--- src/rtl/mem_port_arbiter.sv ---
// ============================================================================
// mem_port_arbiter
// ----------------------------------------------------------------------------
// Purpose
//   Shares one single-ported unified memory (1024 x 32 by default) between the
//   instruction-fetch requester (IF, read-only) and the data requester
//   (DM, loads and stores from the MEM stage). Only one access is in flight at
//   a time. DM normally wins a simultaneous request. After MAX_DATA_RUN
//   consecutive DM grants made while IF was waiting, IF gets the next grant.
//
//   Sequence per access: IDLE -> ISSUE (1 cycle, mem_en) -> WAIT (MEM_LAT
//   cycles) -> DONE (1 cycle, done pulse) -> IDLE.
//   A request sampled in cycle 0 completes in cycle 2+MEM_LAT.
//
// Parameters
//   ADDR_W        word-address width
//   DATA_W        data width
//   MEM_LAT       memory read latency, mem_en cycle -> mem_rdata valid (1..7)
//   MAX_DATA_RUN  max consecutive DM grants while IF is pending
//
// Ports
//   i_clk1        clock, rising edge
//   i_rst         asynchronous reset, active high
//   i_if_req      fetch request (held with i_if_addr until o_if_done)
//   i_if_addr     fetch word address
//   o_if_done     one-cycle pulse, fetch complete
//   o_if_rdata    fetched word, held until the next fetch completion
//   i_dm_req      data request (fields held until o_dm_done)
//   i_dm_we       1 = store, 0 = load
//   i_dm_addr     data word address
//   i_dm_wdata    store data
//   o_dm_done     one-cycle pulse, data access complete
//   o_dm_rdata    load data, held until the next DM load completion
//   o_mem_en      memory enable, one cycle per access
//   o_mem_we      memory write enable, valid with o_mem_en
//   o_mem_addr    memory address, valid with o_mem_en
//   o_mem_wdata   memory write data, valid with o_mem_en
//   i_mem_rdata   memory read data, valid MEM_LAT cycles after o_mem_en
//   o_busy        high whenever the FSM is not IDLE
//
// Optional feature (macro ARB_PERF_CNT_EN)
//   When defined, adds o_conflict_cnt[15:0] (grants made with both requests
//   high) and o_starve_cnt[15:0] (IF grants forced by the DM run limit).
//   Both saturate at 16'hFFFF. Arbitration is identical either way.
//
// All outputs are registered. The FSM and every output live in one always_ff.
// ============================================================================
module mem_port_arbiter #(
    parameter int ADDR_W       = 10,
    parameter int DATA_W       = 32,
    parameter int MEM_LAT      = 1,
    parameter int MAX_DATA_RUN = 4
) (
    input  logic              i_clk1,
    input  logic              i_rst,
`ifdef ARB_PERF_CNT_EN
    output logic [15:0]       o_conflict_cnt,
    output logic [15:0]       o_starve_cnt,
`endif
    input  logic              i_if_req,
    input  logic [ADDR_W-1:0] i_if_addr,
    output logic              o_if_done,
    output logic [DATA_W-1:0] o_if_rdata,
    input  logic              i_dm_req,
    input  logic              i_dm_we,
    input  logic [ADDR_W-1:0] i_dm_addr,
    input  logic [DATA_W-1:0] i_dm_wdata,
    output logic              o_dm_done,
    output logic [DATA_W-1:0] o_dm_rdata,
    output logic              o_mem_en,
    output logic              o_mem_we,
    output logic [ADDR_W-1:0] o_mem_addr,
    output logic [DATA_W-1:0] o_mem_wdata,
    input  logic [DATA_W-1:0] i_mem_rdata,
    output logic              o_busy
);

    // ------------------------------------------------------------------------
    // Local constants
    // ------------------------------------------------------------------------
    localparam int               RUN_W     = $clog2(MAX_DATA_RUN + 1);
    localparam logic [RUN_W-1:0] RUN_MAX   = RUN_W'(MAX_DATA_RUN);
    // WAIT counter runs 0 .. MEM_LAT-1; three bits cover the legal 1..7 range.
    localparam logic [2:0]       WAIT_LAST = 3'(MEM_LAT - 1);

    typedef enum logic [1:0] {
        S_IDLE  = 2'd0,
        S_ISSUE = 2'd1,
        S_WAIT  = 2'd2,
        S_DONE  = 2'd3
    } state_t;

    // ------------------------------------------------------------------------
    // State
    // ------------------------------------------------------------------------
    state_t           r_state;
    logic             r_owner_dm;   // 0 = IF owns the access, 1 = DM
    logic             r_we;         // latched store flag of the access in flight
    logic [RUN_W-1:0] r_data_run;   // consecutive DM grants made while IF waited
    logic [2:0]       r_wait_cnt;

    // ------------------------------------------------------------------------
    // Grant decision (only consumed in IDLE)
    // ------------------------------------------------------------------------
    logic w_any_req;
    logic w_both_req;
    logic w_run_full;
    logic w_grant_dm;
    logic w_forced_if;

    assign w_any_req   = i_if_req | i_dm_req;
    assign w_both_req  = i_if_req & i_dm_req;
    assign w_run_full  = (r_data_run == RUN_MAX);
    // DM wins unless IF is waiting and DM has already used up its run.
    assign w_grant_dm  = i_dm_req & ~(i_if_req & w_run_full);
    assign w_forced_if = w_both_req & w_run_full;

    // ------------------------------------------------------------------------
    // FSM with registered outputs
    // ------------------------------------------------------------------------
    always_ff @(posedge i_clk1 or posedge i_rst) begin
        if (i_rst) begin
            r_state     <= S_IDLE;
            r_owner_dm  <= 1'b0;
            r_we        <= 1'b0;
            r_data_run  <= '0;
            r_wait_cnt  <= '0;
            o_if_done   <= 1'b0;
            o_if_rdata  <= '0;
            o_dm_done   <= 1'b0;
            o_dm_rdata  <= '0;
            o_mem_en    <= 1'b0;
            o_mem_we    <= 1'b0;
            o_mem_addr  <= '0;
            o_mem_wdata <= '0;
            o_busy      <= 1'b0;
`ifdef ARB_PERF_CNT_EN
            o_conflict_cnt <= '0;
            o_starve_cnt   <= '0;
`endif
        end else begin
            case (r_state)
                S_IDLE: begin
                    if (w_any_req) begin
                        // Latch the winner's fields straight into the memory
                        // output registers; they drive the ISSUE cycle.
                        r_owner_dm  <= w_grant_dm;
                        r_we        <= w_grant_dm & i_dm_we;
                        o_mem_en    <= 1'b1;
                        o_mem_we    <= w_grant_dm & i_dm_we;
                        o_mem_addr  <= w_grant_dm ? i_dm_addr : i_if_addr;
                        o_mem_wdata <= w_grant_dm ? i_dm_wdata : '0;
                        o_busy      <= 1'b1;
                        r_state     <= S_ISSUE;

                        // The run only grows while IF is actually waiting;
                        // an uncontested DM grant or any IF grant restarts it.
                        if (w_grant_dm && i_if_req) begin
                            if (!w_run_full) begin
                                r_data_run <= r_data_run + 1'b1;
                            end
                        end else begin
                            r_data_run <= '0;
                        end

`ifdef ARB_PERF_CNT_EN
                        if (w_both_req && (o_conflict_cnt != 16'hFFFF)) begin
                            o_conflict_cnt <= o_conflict_cnt + 16'd1;
                        end
                        if (w_forced_if && (o_starve_cnt != 16'hFFFF)) begin
                            o_starve_cnt <= o_starve_cnt + 16'd1;
                        end
`endif
                    end
                end

                S_ISSUE: begin
                    // The memory sees enable (and any write) for exactly one cycle.
                    o_mem_en   <= 1'b0;
                    o_mem_we   <= 1'b0;
                    r_wait_cnt <= '0;
                    r_state    <= S_WAIT;
                end

                S_WAIT: begin
                    if (r_wait_cnt == WAIT_LAST) begin
                        // Read data is valid in this last WAIT cycle; capture it
                        // for the owner and raise its done pulse for DONE.
                        if (r_owner_dm) begin
                            if (!r_we) begin
                                o_dm_rdata <= i_mem_rdata;
                            end
                            o_dm_done <= 1'b1;
                        end else begin
                            o_if_rdata <= i_mem_rdata;
                            o_if_done  <= 1'b1;
                        end
                        r_state <= S_DONE;
                    end else begin
                        r_wait_cnt <= r_wait_cnt + 3'd1;
                    end
                end

                S_DONE: begin
                    o_if_done <= 1'b0;
                    o_dm_done <= 1'b0;
                    o_busy    <= 1'b0;
                    r_state   <= S_IDLE;
                end

                default: begin
                    r_state <= S_IDLE;
                end
            endcase
        end
    end

    // w_forced_if only feeds the optional counters.
    logic w_unused;
    assign w_unused = w_forced_if;

endmodule
--- config.mk ---
export PLATFORM = asap7
export DESIGN_NAME = mem_port_arbiter
export DESIGN_NICKNAME = d
export VERILOG_FILES = /design/src/rtl/mem_port_arbiter.sv
export SDC_FILE = /design/constraint.sdc
export NUM_CORES = 1
export LEC_CHECK = 0
export BUFFER_PORTS_ARGS = -buffer_cell BUFx4_ASAP7_75t_R
export CAP_MARGIN = 5
export CORE_MARGIN = 1
export CORE_UTILIZATION = 56
export CORNER = BC
export DETAILED_ROUTE_END_ITERATION = 6
export HOLD_SLACK_MARGIN = 3.0
export PLACE_DENSITY = 0.87
export SYNTH_ARGS = -nofsm -noshare
export SYNTH_HDL_FRONTEND = slang
export SYNTH_SLANG_ARGS = --single-unit
export TNS_END_PERCENT = 50
--- constraint.sdc ---
# times in ps, capacitances in fF
create_clock -name i_clk1 -period 470 [get_ports i_clk1]
set_input_delay 94 -clock i_clk1 [delete_from_list [all_inputs] [get_ports i_clk1]]
set_output_delay 94 -clock i_clk1 [all_outputs]
set_load 2 [all_outputs]
==> results.sh, run 1 <==
export IMPL_end_kind="register"
export IMPL_grt_m4_usage_pct=5.43
export IMPL_synth_distinct_cells=29
export IMPL_hpwl_um=1330
export IMPL_status="completed"
export IMPL_grt_pass1_wl_um=2820
export IMPL_clk_latency_ps=60
export IMPL_fin_nets=947
export IMPL_ys_seq_area_share_pct=57.1
export IMPL_area_delta_synth_final_pct=38.1
export IMPL_drtIter0Drc=106
export IMPL_utilization_pct=78.3
export IMPL_synth_compound_area_share_pct=16.6
export IMPL_post_place_cells=927
export IMPL_tightest_slew_ps=258
export IMPL_crit_family="simple AND/OR/NAND/NOR gates"
export IMPL_instances_no_fill=955
export IMPL_cts_tree="built"
export IMPL_clock_sinks=121
export IMPL_place_gp_congestion=0.559
export IMPL_synthArstFlopShare_pct=100
export IMPL_use_m3_pct=22.2
export IMPL_viasPerCell=6.24
export IMPL_fill_cells=701
export IMPL_ant_nets=0
export IMPL_swShare_pct=32.0
export IMPL_max_vdd_ir_drop_uv=6310
export IMPL_drv_cap=0
export IMPL_pwr_share_clk_pct=20.0
export IMPL_crit_chain="INVx2 > OR5x2 > NAND2x1 > OA21x2"
export IMPL_start_util_pct=56.7
export IMPL_powerDensity_nw_per_um2=20300
export IMPL_drc=0
export IMPL_cpPeakStageDelay_ps=98
export IMPL_hold_slack_ps=41.3
export IMPL_die_w_um=14.0
export IMPL_fin_tns_setup_ps=0
export IMPL_cp_data_arrival_time_ps=357
export IMPL_finalSetupViolCount=0
export IMPL_routed_wl_um=1760
export IMPL_design_area_um2=111
export IMPL_period_share_pct=66.4
export IMPL_synth_top_flop_cell="DFFASRHQNx1"
export IMPL_busiest_layer="M2"
export IMPL_cts_resized=0
export IMPL_worst_path_max_delay_cell="OR5x2"
export IMPL_crit_buf_inv=1
export IMPL_cts_max_path_buffers=2
export IMPL_cts_root_buf="BUFx4"
export IMPL_cp_required_ps=515
export IMPL_intPower_mw=1.53
export IMPL_htreeDepth=4
export IMPL_holdBufCountCts=0
export IMPL_antennaDiodeCount=0
export IMPL_clk_pin_slew_ps=10
export IMPL_slew_violations=0
export IMPL_synthSimpleGateAreaFrac_pct=15.4
export IMPL_p_comb_share_pct=46.3
export IMPL_ff2ff_setup_slack_ps=158
export IMPL_hold_viol=0
export IMPL_synth_comb_area_leader="compound AO/OA/AOI/OAI gates"
export IMPL_power_switching_mw=0.721
export IMPL_crit_fanout=64
export IMPL_fmax_mhz=3200
export IMPL_leakagePower_nw=56.4
export IMPL_cts_setup_buffers=0
export IMPL_port_buffers=199
export IMPL_grt_use_total_pct=11.3
export IMPL_dieArea_um2=195
export IMPL_cts_buffers_inserted=17
export IMPL_synth_seq_cells=121
export IMPL_io_pin_count=200
export IMPL_fin_crit_ps=312
export IMPL_grt_max_degree=65
export IMPL_dr_total_vias=5959
export IMPL_synthCells=547
export IMPL_synth_xor_area_share_pct=0.200
export IMPL_die_h_um=14.0
export IMPL_synth_area_um2=80.3
export IMPL_rsz0062_at_grt="false"
export IMPL_yosysWarnings=1
export IMPL_pwr_share_seq_pct=33.7
export IMPL_grt_util_m2_pct=23.5
export IMPL_startpoint_type="register"
export IMPL_relSlewSlack_pct=19.4
export IMPL_synthAdderAreaFrac_pct=0
export IMPL_fp_coreArea_um2=142
export IMPL_drt_pass1_iter_count=3
export IMPL_placed_cell_area_um2=106
export IMPL_wire_per_inst_um=1.84
export IMPL_rows=44
export IMPL_worstSetupPathType="register to register"
export IMPL_grt_ovfl_total=0
export IMPL_finalClockSkew_ps=3.15
export IMPL_avgSynthCellArea_um2=0.147
export IMPL_drive_gt1_share_pct=36.9
export IMPL_hold_class="register to register"
export IMPL_grt_pass1_vias=5817
## cell type report
cell class              count  area [um2]  area share (%)
flip-flops and latches    121        45.9            41.3
tie cells                 121        5.29            4.77
clock buffers              28        5.31            4.78
well taps                  88        2.57            2.31
multi-input cells         271        25.9            23.3
inverters                 124        5.45            4.91
repair buffers            202        20.6            18.6
## cell usage after synthesis, types with 2 or more instances
cell         count  share of area (%)
OR3x1           24                2.6
DFFASRHQNx1    121                 57
BUFx12f          3               0.98
BUFx3            7               0.76
OA21x2          67                8.5
BUFx2           16                1.5
AO32x1           2               0.29
INVx1          123                6.7
AND2x2           3               0.33
OAI21x1          2               0.29
OR2x2            2               0.22
AO21x1          47                5.1
BUFx6f           4               0.73
AND3x1          37                4.0
NAND2x1         66                7.2
OA211x2         10                1.5
## final timing paths
check	cells past startpoint	end	start
max	4	o_dm_rdata[2]	r_state[0]
min	1	o_dm_done	o_dm_done
max reg2reg	4	o_dm_rdata[2]	r_state[0]
min reg2reg	1	o_dm_done	o_dm_done
max in group asynchronous	3	o_dm_rdata[29]	i_rst
min in group asynchronous	2	o_if_rdata[2]	i_rst
## stage by stage
| stage | worst slack, ps | power, mW |
|---|---|---|
| 2_1_floorplan | 152 | 1.46 |
| 3_3_place_gp | 184 | 1.79 |
| 3_5_place_dp | 181 | 1.80 |
| 4_1_cts | 179 | 2.26 |
| 5_1_grt | 156 | 2.32 |
| 6_report | 158 | 2.25 |
## layout by cell type (no fill, tap or decap)
cell and count:
AND5x1 1, XOR2x2 1, BUFx8 8, DFFASRHQNx1 121, BUFx12 2, INVx1 122, BUFx3 2, AND4x1 1
BUFx10 16, AO32x1 2, TIEHIx1 121, AND2x2 3, OAI21x1 2, BUFx6f 1, AO22x1 1, NAND2x1 66
OR3x1 24, AOI22x1 1, OR4x2 1, OR2x2 2, BUFx4 200, NOR2x1 1, AO31x2 1, AO21x1 47
BUFx2 1, OA31x2 1, INVx2 2, OA211x2 10, NAND3x2 1, AND3x1 37, OA21x2 67, OR5x2 1
## power by group through the flow
stage	clock network [mW]	registers, mW	logic [mW]
after floorplan	0	0.745	0.712
after global placement	0	0.762	1.02
after detailed placement	0	0.765	1.04
after CTS	0.454	0.759	1.04
after global routing	0.468	0.768	1.08
final	0.451	0.759	1.04
## metal layers
layer	part of all wire, %	wire [um]	up-vias
M1	-	-	2215
M2	33	574	3096
M3	49	859	502
M4	12	217	144
M5	6.2	109	2
M6	0	0	0
M7	0	0	-
## kinds of logic (layout without fill, tap and decap cells)
family,count (synthesis),after routing
simple gates,138,138
buf+inv,154,354
compound gates,132,132
flops,121,121
xor+xnor,1,1
other cells,1,121
## sequential cells by signal, summed over array words and instances (netlist names)
| name | cells |
|---|---|
| r_data_run | 3 |
| o_busy | 1 |
| o_mem_addr | 10 |
| o_mem_en | 1 |
| r_state | 2 |
| r_owner_dm | 1 |
| o_dm_rdata | 32 |
| o_if_done | 1 |
| o_mem_wdata | 32 |
| r_wait_cnt | 3 |
| r_we | 1 |
| o_mem_we | 1 |
| o_dm_done | 1 |
| o_if_rdata | 32 |
Power figures use the tool's default switching activity.
==> inputs of run 2 (changes only) <==
--- a/config.mk
+++ b/config.mk
@@ -8,11 +8,11 @@
 export BUFFER_PORTS_ARGS = -buffer_cell BUFx4_ASAP7_75t_R
 export CAP_MARGIN = 5
 export CORE_MARGIN = 1
-export CORE_UTILIZATION = 56
+export CORE_UTILIZATION = 47
 export CORNER = BC
 export DETAILED_ROUTE_END_ITERATION = 6
 export HOLD_SLACK_MARGIN = 3.0
-export PLACE_DENSITY = 0.87
+export PLACE_DENSITY = 0.78
 export SYNTH_ARGS = -nofsm -noshare
 export SYNTH_HDL_FRONTEND = slang
 export SYNTH_SLANG_ARGS = --single-unit
==> constraint.sdc (replaced) <==
# times in ps, capacitances in fF
create_clock -name i_clk1 -period 260 [get_ports i_clk1]
set_input_delay 52 -clock i_clk1 [delete_from_list [all_inputs] [get_ports i_clk1]]
set_output_delay 52 -clock i_clk1 [all_outputs]
set_load 2 [all_outputs]
==> results.sh, run 2 (synthesis gave the netlist of run 1 again) <==
export IMPL_ant_nets=0
export IMPL_routed_wl_um=1770
export IMPL_area_delta_synth_final_pct=39.4
export IMPL_hold_class="primary input to register"
export IMPL_tightest_slew_ps=116
export IMPL_grt_util_m2_pct=21.0
export IMPL_grt_use_total_pct=9.66
export IMPL_worst_path_max_delay_cell="DFFASRHQNx1"
export IMPL_layout_commonest_cell="BUFx4"
export IMPL_hold_slack_ps=11.3
export IMPL_cp_data_arrival_time_ps=257
export IMPL_drtIter0Drc=167
export IMPL_period_share_pct=81.4
export IMPL_status="completed"
export IMPL_cp_depth=5
export IMPL_grt_pass1_wl_um=2840
export IMPL_fin_crit_ps=212
export IMPL_crit_buf_inv=1
export IMPL_drc=0
export IMPL_wire_per_inst_um=1.81
export IMPL_cp_startpoint="r_wait_cnt[0]"
export IMPL_crit_family="simple AND/OR/NAND/NOR gates"
export IMPL_cts_setup_buffers=0
export IMPL_drv_cap=0
export IMPL_cp_required_ps=305
export IMPL_place_gp_congestion=0.591
export IMPL_rr_worst_depth=5
export IMPL_htreeDepth=4
export IMPL_drt_pass1_iter_count=3
export IMPL_busiest_layer="M2"
export IMPL_slew_violations=0
export IMPL_leakagePower_nw=57.3
export IMPL_post_place_cells=947
export IMPL_fin_tns_setup_ps=0
export IMPL_regToRegStartpoint="r_wait_cnt[0]"
export IMPL_grt_pass1_vias=5826
export IMPL_dr_total_vias=6054
export IMPL_placed_cell_area_um2=107
export IMPL_worstSetupPathType="register to register"
export IMPL_r2r_end="o_dm_rdata[0]"
export IMPL_cpPeakStageDelay_ps=60
export IMPL_crit_fanout=44
export IMPL_start_util_pct=47.6
export IMPL_powerDensity_nw_per_um2=35800
export IMPL_holdBufCountCts=0
export IMPL_hold_viol=0
export IMPL_die_h_um=15.1
export IMPL_crit_chain="NAND3x2 > OR5x2 > BUFx6f > NAND2x1 > OA21x2"
export IMPL_finalPower_mw=4.01
export IMPL_viasPerCell=6.20
export IMPL_cts_buffers_inserted=17
export IMPL_fp_coreArea_um2=169
export IMPL_end_kind="register"
export IMPL_finalClockSkew_ps=3.98
export IMPL_port_buffers=199
export IMPL_finalSetupViolCount=0
export IMPL_fin_nets=959
export IMPL_multi_input_area_um2=25.9
export IMPL_use_m3_pct=18.0
export IMPL_fill_cells=873
export IMPL_grt_ovfl_total=0
export IMPL_critPathCapture="o_dm_rdata[0]"
export IMPL_utilization_pct=66.4
export IMPL_place_ws_ps=53.4
export IMPL_die_w_um=15.1
export IMPL_grt_m4_usage_pct=5.17
export IMPL_rsz0062_at_grt="false"
export IMPL_cts_root_buf="BUFx4"
export IMPL_seqCellArea_um2=45.9
export IMPL_io_pin_count=200
export IMPL_cts_resized=0
export IMPL_clk_latency_ps=61
export IMPL_hpwl_um=1350
export IMPL_dieArea_um2=227
export IMPL_finalWorstSetupSlack_ps=48.5
export IMPL_mostFrequentLayoutCells="200 x BUFx4, 122 x INVx1, 121 x DFFASRHQNx1, 121 x TIEHIx1, 67 x OA21x2"
export IMPL_ff2ff_setup_slack_ps=48
export IMPL_reg_top3="o_dm_rdata (32), o_if_rdata (32), o_mem_wdata (32)"
export IMPL_cts_max_path_buffers=2
export IMPL_fmax_mhz=4730
export IMPL_rows=48
export IMPL_max_vdd_ir_drop_uv=8710
export IMPL_relSlewSlack_pct=63.8
export IMPL_design_area_um2=112
export IMPL_clk_pin_slew_ps=11
export IMPL_startpoint_type="register"
export IMPL_grt_max_degree=45
export IMPL_instances_no_fill=977
export IMPL_cts_tree="built"
export IMPL_antennaDiodeCount=0
export IMPL_clock_sinks=121
export IMPL_drive_gt1_share_pct=37.9
==> run 2: layout make-up <==
cell class                      count  area share, %
Clock inverter                      6          0.417
Inverter                          124           4.87
Sequential cell                   121           40.9
Tie cell                          121           4.72
Tap cell                           96           2.50
Timing Repair Buffer              214           19.6
Multi-Input combinational cell    271           23.1
Clock buffer                       24           3.89
==> run 2: where the power goes <==
part	internal, mW	switching, mW
Combinational	1.06	0.851
Sequential	1.16	0.196
Clock	0.471	0.280
==> run 2: worst min-delay path by stage <==
stage / cells past startpoint / end / slack (ps) / start
floorplan: 1 / o_dm_done / 39 / o_dm_done
global placement: 1 / o_dm_done / 42 / o_dm_done
detailed placement: 1 / o_dm_done / 41 / o_dm_done
CTS: 2 / o_if_rdata[7] / 10 / i_mem_rdata[7]
global route: 2 / o_dm_rdata[2] / 8 / i_mem_rdata[2]
finish: 2 / o_dm_rdata[6] / 11 / i_mem_rdata[6]
==> run 2: routing by layer <==
| metal | vias to the layer above | wire length, um |
|---|---|---|
| M3 | 437 | 830 |
| M5 | 0 | 82 |
| M2 | 3268 | 625 |
| M1 | 2241 | - |
| M4 | 108 | 229 |
| M6 | 0 | 0 |
| M7 | - | 0 |
==> inputs of run 3 (changes only) <==
==> constraint.sdc (replaced) <==
# times in ps, capacitances in fF
create_clock -name i_clk1 -period 177 [get_ports i_clk1]
set_input_delay 35.4 -clock i_clk1 [delete_from_list [all_inputs] [get_ports i_clk1]]
set_output_delay 35.4 -clock i_clk1 [all_outputs]
set_load 2 [all_outputs]
==> results.sh, run 3 (synthesis gave the netlist of run 1 again) <==
export IMPL_grt_pass1_vias=6258
export IMPL_slew_violations=0
export IMPL_dr_total_vias=6405
export IMPL_placed_cell_area_um2=109
export IMPL_fmax_mhz=5660
export IMPL_area_delta_synth_final_pct=49.1
export IMPL_drt_pass1_iter_count=4
export IMPL_fin_nets=1043
export IMPL_crit_buf_inv=1
export IMPL_drv_cap=0
export IMPL_die_h_um=15.1
export IMPL_crit_fanout=19
export IMPL_worstSetupPathType="register to register"
export IMPL_hold_end="o_dm_rdata[21]"
export IMPL_post_place_cells=959
export IMPL_instances_no_fill=1061
export IMPL_drtIter0Drc=137
export IMPL_rows=48
export IMPL_grt_pass1_wl_um=3070
export IMPL_pwr_share_clk_pct=19.9
export IMPL_power_switching_mw=2.00
export IMPL_clk_pin_slew_ps=11
export IMPL_utilization_pct=71.0
export IMPL_wirelength_m2_um=656
export IMPL_max_vdd_ir_drop_uv=12600
export IMPL_rr_worst_depth=5
export IMPL_crit_chain="NAND3x2 > OR4x2 > BUFx6f > NAND2x1 > OA21x2"
export IMPL_io_pin_count=200
export IMPL_port_buffers=199
export IMPL_cpPeakStageDelay_ps=50
export IMPL_finalClockSkew_ps=4.63
export IMPL_reg_top3="o_dm_rdata (32), o_if_rdata (32), o_mem_wdata (32)"
export IMPL_drive_gt1_share_pct=43.3
export IMPL_fin_crit_ps=177
export IMPL_start_util_pct=47.6
export IMPL_die_w_um=15.1
export IMPL_clock_sinks=121
export IMPL_fill_cells=803
export IMPL_clk_latency_ps=61
export IMPL_finalWorstSetupSlack_ps=0.430
export IMPL_regToRegStartpoint="r_wait_cnt[0]"
export IMPL_crit_family="simple AND/OR/NAND/NOR gates"
export IMPL_dieArea_um2=227
export IMPL_hold_viol=0
export IMPL_cts_tree="built"
export IMPL_layout_commonest_cell="BUFx4"
export IMPL_period_share_pct=99.8
export IMPL_mostFrequentLayoutCells="194 x BUFx4, 122 x INVx1, 121 x DFFASRHQNx1, 121 x TIEHIx1, 68 x BUFx2"
export IMPL_antennaDiodeCount=0
export IMPL_hp_start="i_mem_rdata[21]"
export IMPL_ff2ff_setup_slack_ps=0.4
export IMPL_hold_class="primary input to register"
export IMPL_leakagePower_nw=63.9
export IMPL_hpwl_um=1430
export IMPL_ant_nets=0
export IMPL_seqCellArea_um2=45.9
export IMPL_end_kind="register"
export IMPL_wl_m4_um=251
export IMPL_rsz0062_at_grt="true"
export IMPL_worst_path_max_delay_cell="DFFASRHQNx1"
export IMPL_cts_buffers_inserted=17
export IMPL_pwr_share_seq_pct=32.1
export IMPL_dr_wl_m3_um=946
export IMPL_design_area_um2=120
export IMPL_place_gp_congestion=0.589
export IMPL_routed_wl_um=1920
export IMPL_powerDensity_nw_per_um2=51600
export IMPL_intPower_mw=4.17
export IMPL_tightest_slew_ps=92.3
export IMPL_p_comb_share_pct=48.0
export IMPL_htreeDepth=4
export IMPL_multi_input_area_um2=25.9
export IMPL_grt_max_degree=34
export IMPL_r2r_end="o_if_rdata[4]"
export IMPL_cts_root_buf="BUFx4"
export IMPL_swShare_pct=32.4
export IMPL_finalSetupViolCount=0
export IMPL_highest_layer="M5"
export IMPL_whs_path_depth=3
export IMPL_startpoint_type="register"
export IMPL_fp_coreArea_um2=169
export IMPL_wire_per_inst_um=1.81
export IMPL_drc=0
export IMPL_status="completed"
export IMPL_cp_data_arrival_time_ps=222
export IMPL_grt_ovfl_total=0
export IMPL_relSlewSlack_pct=71.2
export IMPL_cts_max_path_buffers=2
export IMPL_place_ws_ps=-1.87
export IMPL_viasPerCell=6.04
export IMPL_cp_required_ps=223
export IMPL_grt_use_total_pct=10.4
## run 3: cell types whose count changed in the layout (fill, tap and decap cells not counted)
cell,previous run,this run
BUFx4f,0,7
BUFx6f,5,16
BUFx8,0,3
INVx4,2,1
BUFx3,10,15
BUFx4,200,194
BUFx2,4,68
BUFx12,3,5
INVx3,4,3
## run 3: timing repair
action                                  4_1_cts  5_1_grt
endpoints found under the setup margin       12       22
setup buffers                                 1        4
pin swaps                                     1        2
hold buffers                                 65        2
endpoints found under the hold margin       116        2
resized for setup                             1        6
## run 3: final cells by class
cell class	count	share of cell area (%)
sequential	121	38.3
inverter	124	4.55
tap	96	2.34
clock buffer	26	4.29
tie	121	4.42
timing repair buffer	298	24.3
multi-input combinational	271	21.6
clock inverter	4	0.256
## run 3: worst max path at each step
stage          depth (start not counted)          start        endpoint  slack (ps)
2_1_floorplan                          6  r_wait_cnt[0]  o_dm_rdata[10]          -4
3_5_place_dp                           5  r_wait_cnt[0]  o_dm_rdata[12]          -2
5_1_grt                                5  r_wait_cnt[2]  o_dm_rdata[29]          -2
6_report                               5  r_wait_cnt[0]   o_if_rdata[4]         0.4
4_1_cts                                2  o_dm_rdata[3]   o_dm_rdata[3]           3
3_3_place_gp                           5  r_wait_cnt[0]  o_dm_rdata[12]         0.9
## run 3: worst reg2reg max path: stages, from the launching register on
cell and delay, ps:
DFFASRHQNx1 50, NAND3x2 11, OR4x2 41, BUFx6f 23, NAND2x1 20, OA21x2 17
## run 3: metal layers
metal,track usage [%],up-vias
M2,22.4,3356
M3,21.2,540
M4,4.85,100
M5,2.48,0
M6,0,0
M7,0,-
M1,-,2409
## run 3: per-stage QoR
step           setup TNS [ps]  total power, mW  hold slack, ps
3_3_place_gp                0             4.85            40.6
3_5_place_dp            -6.02             4.89            41.3
4_1_cts                     0             6.16            5.31
2_1_floorplan            -124             3.86            39.3
6_report                    0             6.18            5.31
5_1_grt                 -8.96             6.37            3.19
## run 3: power by group through the flow
stage          clock, mW  combinational [mW]  sequential [mW]
2_1_floorplan          0                1.89             1.97
3_3_place_gp           0                2.85             2.00
3_5_place_dp           0                2.89             2.00
4_1_cts             1.23                2.94             1.99
5_1_grt             1.27                3.09             2.01
6_report            1.23                2.97             1.98
